$ cat src/rtl/spi_bubble_buffer_loader.sv
// Loads bubble buffer entries from SPI NOR flash (READ 0x03, mode 0) on a falling load request; ~4*SCK_HALF cycles per entry pair.
// No backpressure: the buffer write port is fire-and-forget, and a raised load signal aborts the transfer on the next edge.
module spi_bubble_buffer_loader #(
  parameter int          SCK_HALF         = 2,
  parameter logic [23:0] BOOTLOADER_BASE  = 24'h000000,
  parameter logic [23:0] PAGE_BASE        = 24'h000200,
  parameter int          PAGE_BYTES       = 128,
  parameter int          BOOTLOADER_BYTES = 480
) (
  input  logic        master_clock,
  input  logic        reset,
  input  logic        bubble_module_enable,
  input  logic        load_page,
  input  logic        load_bootloader,
  input  logic [10:0] page_number,
  output logic        spi_cs_n,
  output logic        spi_sck,
  output logic        spi_mosi,
  input  logic        spi_miso,
  output logic [10:0] bubble_buffer_write_address,
  output logic [1:0]  bubble_buffer_write_data_input,
  output logic        bubble_buffer_write_enable,
  output logic        bubble_buffer_write_clock,
  output logic        loader_busy
);

  typedef enum logic [2:0] {IDLE, START, CMD, ADDR, DATA, FINISH, DONE} state_t;

  typedef struct packed {
    logic        is_boot;
    logic [11:0] pairs;
  } load_req_t;

  localparam logic [7:0]  RISE_AT    = 8'(SCK_HALF - 1);
  localparam logic [7:0]  BIT_END    = 8'(2 * SCK_HALF - 1);
  localparam logic [11:0] PAGE_PAIRS = 12'(PAGE_BYTES * 4);
  localparam logic [11:0] BOOT_PAIRS = 12'(BOOTLOADER_BYTES * 4);

  state_t      state;
  load_req_t   req;
  logic        load_page_q;
  logic        load_bootloader_q;
  logic [31:0] shift_q;
  logic [7:0]  phase_q;
  logic [4:0]  bit_cnt_q;
  logic [11:0] pair_cnt_q;
  logic        half_q;
  logic        first_bit_q;
  logic [1:0]  wr_phase_q;

  logic        page_fall;
  logic        boot_fall;
  logic        active_high;
  logic        in_load;
  logic        sck_rise;
  logic        bit_end;
  logic [23:0] page_addr;

  assign page_fall   = load_page_q & ~load_page;
  assign boot_fall   = load_bootloader_q & ~load_bootloader;
  assign active_high = req.is_boot ? load_bootloader : load_page;
  assign in_load     = state inside {START, CMD, ADDR, DATA, FINISH};
  assign sck_rise    = (phase_q == RISE_AT);
  assign bit_end     = (phase_q == BIT_END);
  assign page_addr   = PAGE_BASE + 24'(page_number) * 24'(PAGE_BYTES);

  always_ff @(posedge master_clock) begin
    if (reset) begin
      state                          <= IDLE;
      req                            <= '0;
      load_page_q                    <= 1'b1;
      load_bootloader_q              <= 1'b1;
      shift_q                        <= '0;
      phase_q                        <= '0;
      bit_cnt_q                      <= '0;
      pair_cnt_q                     <= '0;
      half_q                         <= 1'b0;
      first_bit_q                    <= 1'b0;
      wr_phase_q                     <= '0;
      spi_cs_n                       <= 1'b1;
      spi_sck                        <= 1'b0;
      spi_mosi                       <= 1'b0;
      bubble_buffer_write_address    <= '0;
      bubble_buffer_write_data_input <= '0;
      bubble_buffer_write_enable     <= 1'b1;
      bubble_buffer_write_clock      <= 1'b0;
      loader_busy                    <= 1'b0;
    end else begin
      load_page_q       <= load_page;
      load_bootloader_q <= load_bootloader;

      if (in_load && active_high) begin
        state                      <= IDLE;
        wr_phase_q                 <= '0;
        spi_cs_n                   <= 1'b1;
        spi_sck                    <= 1'b0;
        bubble_buffer_write_enable <= 1'b1;
        bubble_buffer_write_clock  <= 1'b0;
        loader_busy                <= 1'b0;
      end else begin
        // Buffer write strobe runs in the background while SCK keeps toggling.
        case (wr_phase_q)
          2'd1: begin
            bubble_buffer_write_clock <= 1'b1;
            wr_phase_q                <= 2'd2;
          end
          2'd2: begin
            bubble_buffer_write_clock   <= 1'b0;
            bubble_buffer_write_enable  <= 1'b1;
            bubble_buffer_write_address <= bubble_buffer_write_address + 11'd1;
            wr_phase_q                  <= 2'd0;
          end
          default: ;
        endcase

        if (state inside {CMD, ADDR, DATA, FINISH}) begin
          phase_q <= bit_end ? 8'd0 : phase_q + 8'd1;
          if (sck_rise && state != FINISH) spi_sck <= 1'b1;
          if (bit_end) spi_sck <= 1'b0;
        end

        case (state)
          IDLE: begin
            if (!bubble_module_enable && (boot_fall || page_fall)) begin
              req.is_boot                 <= boot_fall;
              req.pairs                   <= boot_fall ? BOOT_PAIRS : PAGE_PAIRS;
              shift_q                     <= {8'h03, boot_fall ? BOOTLOADER_BASE : page_addr};
              bubble_buffer_write_address <= '0;
              loader_busy                 <= 1'b1;
              state                       <= START;
            end
          end
          START: begin
            spi_cs_n  <= 1'b0;
            spi_mosi  <= shift_q[31];
            shift_q   <= shift_q << 1;
            phase_q   <= '0;
            bit_cnt_q <= '0;
            state     <= CMD;
          end
          CMD, ADDR: begin
            if (bit_end) begin
              bit_cnt_q <= bit_cnt_q + 5'd1;
              if (bit_cnt_q == 5'd7) state <= ADDR;
              if (bit_cnt_q == 5'd31) begin
                state      <= DATA;
                spi_mosi   <= 1'b0;
                half_q     <= 1'b0;
                pair_cnt_q <= '0;
              end else begin
                spi_mosi <= shift_q[31];
                shift_q  <= shift_q << 1;
              end
            end
          end
          DATA: begin
            if (sck_rise) begin
              if (!half_q) begin
                first_bit_q <= spi_miso;
                half_q      <= 1'b1;
              end else begin
                half_q                         <= 1'b0;
                bubble_buffer_write_data_input <= {first_bit_q, spi_miso};
                bubble_buffer_write_enable     <= 1'b0;
                wr_phase_q                     <= 2'd1;
                pair_cnt_q                     <= pair_cnt_q + 12'd1;
                if (pair_cnt_q == req.pairs - 12'd1) state <= FINISH;
              end
            end
          end
          FINISH: begin
            // Chip select stays low until the final buffer write has retired.
            if (wr_phase_q == 2'd0) begin
              spi_cs_n    <= 1'b1;
              spi_sck     <= 1'b0;
              loader_busy <= 1'b0;
              state       <= DONE;
            end
          end
          DONE: begin
            if (active_high) state <= IDLE;
          end
          default: state <= IDLE;
        endcase
      end
    end
  end

endmodule

$ cat config.mk
export PLATFORM = asap7
export DESIGN_NAME = spi_bubble_buffer_loader
export DESIGN_NICKNAME = d
export VERILOG_FILES = /design/src/rtl/spi_bubble_buffer_loader.sv
export SDC_FILE = /design/constraint.sdc
export NUM_CORES = 1
export LEC_CHECK = 0
export BUFFER_PORTS_ARGS = -buffer_cell BUFx3_ASAP7_75t_R
export CORE_ASPECT_RATIO = 1.25
export CORE_MARGIN = 1
export CORE_UTILIZATION = 40
export CORNER = BC
export CTS_CLUSTER_DIAMETER = 5
export CTS_CLUSTER_SIZE = 28
export DETAILED_ROUTE_END_ITERATION = 10
export PLACE_DENSITY = 0.68
export RECOVER_POWER = 25
export SYNTH_ARGS = -nofsm -noshare
export SYNTH_HDL_FRONTEND = slang
export SYNTH_SLANG_ARGS = --single-unit
export TNS_END_PERCENT = 20
$ cat constraint.sdc
# times in ps, capacitances in fF
create_clock -name master_clock -period 315 [get_ports master_clock]
set_input_delay 47.25 -clock master_clock [delete_from_list [all_inputs] [get_ports master_clock]]
set_output_delay 47.25 -clock master_clock [all_outputs]
set_load 2 [all_outputs]
==> results of run 1 <==
## state kept, by name, summed over array words and instances (netlist names), 2 cells and up
name and flops:
req 2, bubble_buffer_write_address 11, phase_q 8, state 3
wr_phase_q 2, bit_cnt_q 5, bubble_buffer_write_data_input 2, shift_q 25
pair_cnt_q 12
## cells in the mapped netlist (4+ instances only)
cell type  instances  area share, %
BUFx3              5           0.71
AO21x1            22            3.1
OA211x2           25            4.7
XNOR2x2           12            3.1
AO32x1             4           0.75
AND4x1             4           0.66
NAND2x1           29            4.1
OR4x1             13            2.1
INVx1             54            3.8
AOI21x1           13            2.5
OR2x2             13            1.8
OR3x1             25            3.5
OR5x1              7            1.3
NOR2x1            15            2.1
AND2x2            27            3.8
OA21x2            13            2.1
OAI22x1           12            2.8
AND3x1            21            3.0
AO221x1           10            2.4
BUFx2             12            1.4
XOR2x2             7            1.8
DFFHQNx1          80             38
AOI211x1           6            1.7
OAI21x1           17            3.2
## power groups by stage
| stage | Combinational (mW) | Clock (mW) | Sequential, mW |
|---|---|---|---|
| 2_1_floorplan | 0.409 | 0 | 0.495 |
| 3_3_place_gp | 0.409 | 0 | 0.510 |
| 3_5_place_dp | 0.413 | 0 | 0.511 |
| 4_1_cts | 0.414 | 0.257 | 0.496 |
| 5_1_grt | 0.428 | 0.270 | 0.497 |
| 6_report | 0.410 | 0.253 | 0.495 |
## layer usage
layer	part of all wire, %	global-route usage, %	routed length [microns]	vias up
M1	-	-	-	1700
M5	2.6	2.115	29	0
M3	53	14.23	582	189
M7	0	0	0	-
M6	0	0	0	0
M4	6.0	1.756	66	33
M2	39	14.37	427	2264
## layout by cell type (no fill, tap or decap), drive strengths merged
cell    instances
AND4            4
OR2            14
AO211           3
XOR2            7
OAI22          12
NAND2          31
OR4            13
OA21           13
AO221          10
NAND3           1
DFFHQN         80
OR3            25
OR5             7
AND5            2
AOI21          13
MAJ             1
AOI221          1
OAI21          17
AND3           22
OA211          25
BUF            49
OA22            1
AO32            4
AOI22           1
INV            57
AO21           23
AND2           28
AOI211          6
XNOR2          12
NOR2           16
## worst paths after layout
path | from | endpoint | slack (ps) | cells after the start
worst max register to register | state[1]$_SDFFE_PP0P_ | pair_cnt_q[10]$_SDFFE_PP0P_ | 49 | 6
worst max-delay path | state[1]$_SDFFE_PP0P_ | pair_cnt_q[10]$_SDFFE_PP0P_ | 49 | 6
worst min register to register | spi_cs_n$_SDFFE_PP1P_ | spi_cs_n$_SDFFE_PP1P_ | 36 | 1
worst min-delay path | load_page | load_page_q$_SDFF_PP1_ | 14 | 2
## cell families (layout without fill, tap and decap cells)
logic type | Yosys count | after routing
buffers and inverters | 77 | 106
AND/OR/NAND/NOR | 163 | 163
flip-flops | 80 | 80
XOR/XNOR | 19 | 19
AO/OA/AOI/OAI | 129 | 129
adder cells (fa/ha/maj) | 1 | 1
## layout make-up
| class | instances | area, sq um | area share, % |
|---|---|---|---|
| inverter | 55 | 2.420 | 3.594 |
| clock inverter | 2 | 0.1458 | 0.2165 |
| multi-input combinational | 312 | 34.03 | 50.53 |
| clock buffer | 12 | 1.502 | 2.230 |
| sequential | 80 | 23.33 | 34.64 |
| timing repair buffer | 37 | 2.945 | 4.373 |
| tap | 102 | 2.974 | 4.417 |
==> flow_summary_export.csv, run 1 <==
group,metric,value,unit
route,drcViolationCount,0,
sta,fin_worst_hold_slack,14.39,ps
pwr,power.switching,413.9,uW
global_routing,grt_start_max_net_pins,42,
synthesis,yosysWarnings,1,
route,wl_per_cell,1.843,microns
clock_tree,cts_max_level,3,
min_path,hold_path_class,"primary input to register",
sta,layout_setup_ws,49.44,ps
clock_tree,cts_resized,0,
critical_path,worstSetupPathType,"register to register",
global_routing,grt_pass1_vias,3924,
place,gp_congestion,0.5773,
pwr,clkPwrFrac,21.9,%
critical_path,critPathArrivalTime,300,ps
pwr,finalPower,1.159,mW
sta,setup_viol,0,
synthesis,syn_inst,469,
critical_path,slowest_stage,"DFFHQNx1",
clock_tree,cts_tree,"built",
floorplanning,rows,51,
sta,tns,0,ps
finish,diodes,0,
pwr,worst_ir_drop_vdd,8.847,mV
clock_tree,postCtsHoldBufs,0,
sta,slew_violations,0,
critical_path,slowest_delay,66,ps
place,post_dp_cell_area,66.11,sq um
critical_path,end_kind,"register",
floorplanning,die_area,208.6,sq um
floorplanning,ioPinCount,36,
route,drt_wl_total,1106,microns
global_routing,grt_pass1_wl,1852,microns
place,dpl_worst_slack,54.65,ps
outcome,outcome,"completed",
critical_path,path_buf_inv,0,
sta,finClkSkew,2.642,ps
pwr,combPwrFrac,35.4,%
synthesis,ys_seq_area_share,37.72,%
place,hpwl,803.6,microns
clock_tree,cts-buffers-inserted,9,
route,num_vias,4186,
place,dp_cells,586,
synthesis,synth_comb_area_leader,"compound AO/OA/AOI/OAI gates",
global_routing,grt_usage,6.709,%
place,portBuffers,35,
floorplanning,fp.dieH,15.90,microns
synthesis,ys_ff_latch,80,
critical_path,critPathTopFamily,"compound AO/OA/AOI/OAI gates",
synthesis,synthXorXnorAreaFrac,4.927,%
pwr,pwr-share-seq,42.8,%
finish,num-nets-final,512,
critical_path,cp_common_cell,"AOI21x1",
finish,stdcell_count,600,
route,drt_iter0_markers,176,
synthesis,synthesis.area,61.85,sq um
clock_tree,clock_path_buffers,2,
finish,area_delta_synth_final,8.888,%
floorplanning,die_w,13.12,microns
clock_tree,cts_setup_buffers,0,
synthesis,syn_area_per_cell,0.1319,sq um
route,drt-pass1-iter-count,4,
clock_tree,cts_root_buffer,"BUFx4",
sta,min_period_over_period,84.31,%
pwr,p_int,744.6,uW
sta,rsz0062_at_grt,"false",
route,antenna_left,0,
sta,hold_violations,0,
sta,fin_crit,265.6,ps
finish,final_util,44.18,%
sta,relSlewSlack,70.05,%
finish,n_fill_cell,789,
clock_tree,clk_latency,47,ps
sta,tightest_slew,95.85,ps
synthesis,synth_nets,486,
finish,drive_gt1_share,32.13,%
flow_run,cap_violations,0,
floorplanning,core-area,152.4,sq um
finish,finalInstanceArea,67.35,sq um
synthesis,synthFlopType,"DFFHQNx1",
sta,fmax,3766,MHz
synthesis,async_flop_share,0,%
critical_path,start_kind,"register",
synthesis,yosys.area_share.simple,24.71,%
pwr,pwr_density_cell,17200,nW/um^2
route,vias_per_cell,6.977,
pwr,p_leak,40.75,nW
critical_path,cp.required,350,ps
synthesis,synthAdderAreaFrac,0.2122,%
clock_tree,clkTransAtPathRegs,17,ps
floorplanning,start_util,40.57,%
global_routing,grt_overflow,0,
critical_path,cp_max_fo,11,
synthesis,synth_compound_area_share,25.37,%
clock_tree,numClockSinks,80,
synthesis,yosysUniqueCellTypes,40,
critical_path,path_cells,"AND3x1 > AOI21x1 > AO32x1 > AO21x2 > OR5x1 > AOI21x1",
pwr,p_sw_share,35.73,%
No activity file was read; power rests on OpenSTA's default activity.
==> run 2, diff against run 1 <==
==> constraint.sdc (replaced) <==
# times in ps, capacitances in fF
create_clock -name master_clock -period 262 [get_ports master_clock]
set_input_delay 39.3 -clock master_clock [delete_from_list [all_inputs] [get_ports master_clock]]
set_output_delay 39.3 -clock master_clock [all_outputs]
set_load 2 [all_outputs]
==> flow_summary_export.csv, run 2 (synthesized netlist as in run 1, its figures left out) <==
group,metric,value,unit
outcome,outcome,"completed",
route,wl_m2,441,microns
floorplanning,die_area,208.6,sq um
critical_path,cp-endpoint,"pair_cnt_q[10]$_SDFFE_PP0P_",
place,hpwl,832.1,microns
global_routing,grt_usage,6.655,%
critical_path,slowest_stage,"DFFHQNx1",
pwr,finalPower,1.445,mW
finish,mostFrequentLayoutCells,"DFFHQNx1, INVx1, NAND2x1, AND2x2",
sta,relSlewSlack,69.77,%
min_path,hold_path_class,"primary input to register",
critical_path,path_cells,"NAND2x1 > OR5x1 > OR3x1 > AO21x2 > OR5x1 > AOI21x1",
flow_run,cap_violations,0,
finish,diodes,0,
finish,num-nets-final,522,
finish,area_delta_synth_final,10.94,%
global_routing,grt_pass1_wl,1832,microns
sta,tightest_slew,96.74,ps
critical_path,cp.required,297,ps
critical_path,start_kind,"register",
finish,drive_gt1_share,33.79,%
sta,fmax,4142,MHz
clock_tree,cts_resized,0,
clock_tree,clk_latency,48,ps
route,antenna_left,0,
sta,min_period_over_period,92.15,%
clock_tree,cts_setup_buffers,0,
critical_path,end_kind,"register",
critical_path,r2r-end,"pair_cnt_q[10]$_SDFFE_PP0P_",
critical_path,ff2ff_path_depth,6,
sta,tns,0,ps
route,drt-pass1-iter-count,2,
place,post_dp_cell_area,66.98,sq um
floorplanning,ioPinCount,36,
clock_tree,cts_tree,"built",
floorplanning,start_util,40.57,%
finish,final_common_cell,"DFFHQNx1",
global_routing,grt_start_max_net_pins,39,
finish,largest_register,"shift_q",
clock_tree,cts-buffers-inserted,9,
critical_path,cp_max_fo,7,
sta,fin_worst_hold_slack,5.902,ps
sta,setup_viol,0,
route,drt_wl_total,1124,microns
clock_tree,postCtsHoldBufs,0,
sta,fin_crit,241.4,ps
sta,slew_violations,0,
floorplanning,rows,51,
global_routing,grt_overflow,0,
sta,rsz0062_at_grt,"false",
clock_tree,clock_path_buffers,2,
floorplanning,fp.dieH,15.90,microns
critical_path,crit_start,"phase_q[2]$_SDFFE_PP0P_",
route,drcViolationCount,0,
critical_path,cp_common_cell,"OR5x1",
route,num_vias,4203,
clock_tree,cts_root_buffer,"BUFx4",
finish,top_regs,"shift_q x25, pair_cnt_q x12, bubble_buffer_write_address x11",
critical_path,worstSetupPathType,"register to register",
route,wl_per_cell,1.840,microns
pwr,p_leak,42.34,nW
floorplanning,core-area,152.4,sq um
route,dr_wl_m3,599,microns
route,drt_iter0_markers,131,
finish,largest_register_ffs,25,
place,portBuffers,35,
finish,n_fill_cell,761,
place,gp_congestion,0.5544,
floorplanning,die_w,13.12,microns
finish,finalInstanceArea,68.61,sq um
global_routing,grt_pass1_vias,4047,
critical_path,r2r_start,"phase_q[2]$_SDFFE_PP0P_",
pwr,pwr_density_cell,21060,nW/um^2
critical_path,critPathArrivalTime,277,ps
sta,finClkSkew,3.175,ps
clock_tree,numClockSinks,80,
finish,final_util,45.01,%
critical_path,r2r_setup_slack,21,ps
sta,hold_violations,0,
clock_tree,clkTransAtPathRegs,19,ps
clock_tree,cts_max_level,3,
critical_path,slowest_delay,56,ps
route,wl_m4,55,microns
route,vias_per_cell,6.879,
pwr,worst_ir_drop_vdd,8.835,mV
-- run 2: area by class of cell --
type	instances	area, sq um	share of cell area (%)
Multi-Input combinational cell	312	34.15	49.77
Sequential cell	80	23.33	34.00
Timing Repair Buffer	47	3.791	5.525
Tap cell	102	2.974	4.335
Inverter	55	2.420	3.527
Clock buffer	12	1.706	2.486
Clock inverter	3	0.2479	0.3612
-- run 2: power breakdown --
group          internal, mW  switching, mW
clock                 0.174          0.166
sequential            0.548         0.0314
combinational         0.216          0.310
-- run 2: stage by stage --
stage / setup WS [ps] / instances
floorplan: 31.70 / 469
global placement: 32.68 / 596
detailed placement: 29.31 / 596
CTS: 23.83 / 611
global route: 18.10 / 611
finish: 20.56 / 611
-- run 2: metal layers --
metal	vias up	share of wire (%)	global-route usage (%)
M1	1721	-	-
M2	2294	39	13.72
M3	158	53	14.52
M4	30	4.9	1.793
M5	0	2.4	2.115
M6	0	0	0
M7	-	0	0
-- run 2: how the worst min path moves through the flow --
stage / start / to / slack (ps) / depth (start not counted)
floorplan: spi_cs_n$_SDFFE_PP1P_ / spi_cs_n$_SDFFE_PP1P_ / 34 / 1
global placement: spi_cs_n$_SDFFE_PP1P_ / spi_cs_n$_SDFFE_PP1P_ / 35 / 1
detailed placement: spi_cs_n$_SDFFE_PP1P_ / spi_cs_n$_SDFFE_PP1P_ / 35 / 1
CTS: load_page / load_page_q$_SDFF_PP1_ / 5 / 2
global route: load_page / load_page_q$_SDFF_PP1_ / 3 / 2
finish: load_page / load_page_q$_SDFF_PP1_ / 6 / 2
-- run 2: critical path, delay by kind of cell (launching register included) --
kind               cells  cell delay, ps
AOI/OAI and AO/OA      2              38
DFF                    1              56
and+or+nand+nor        4             133
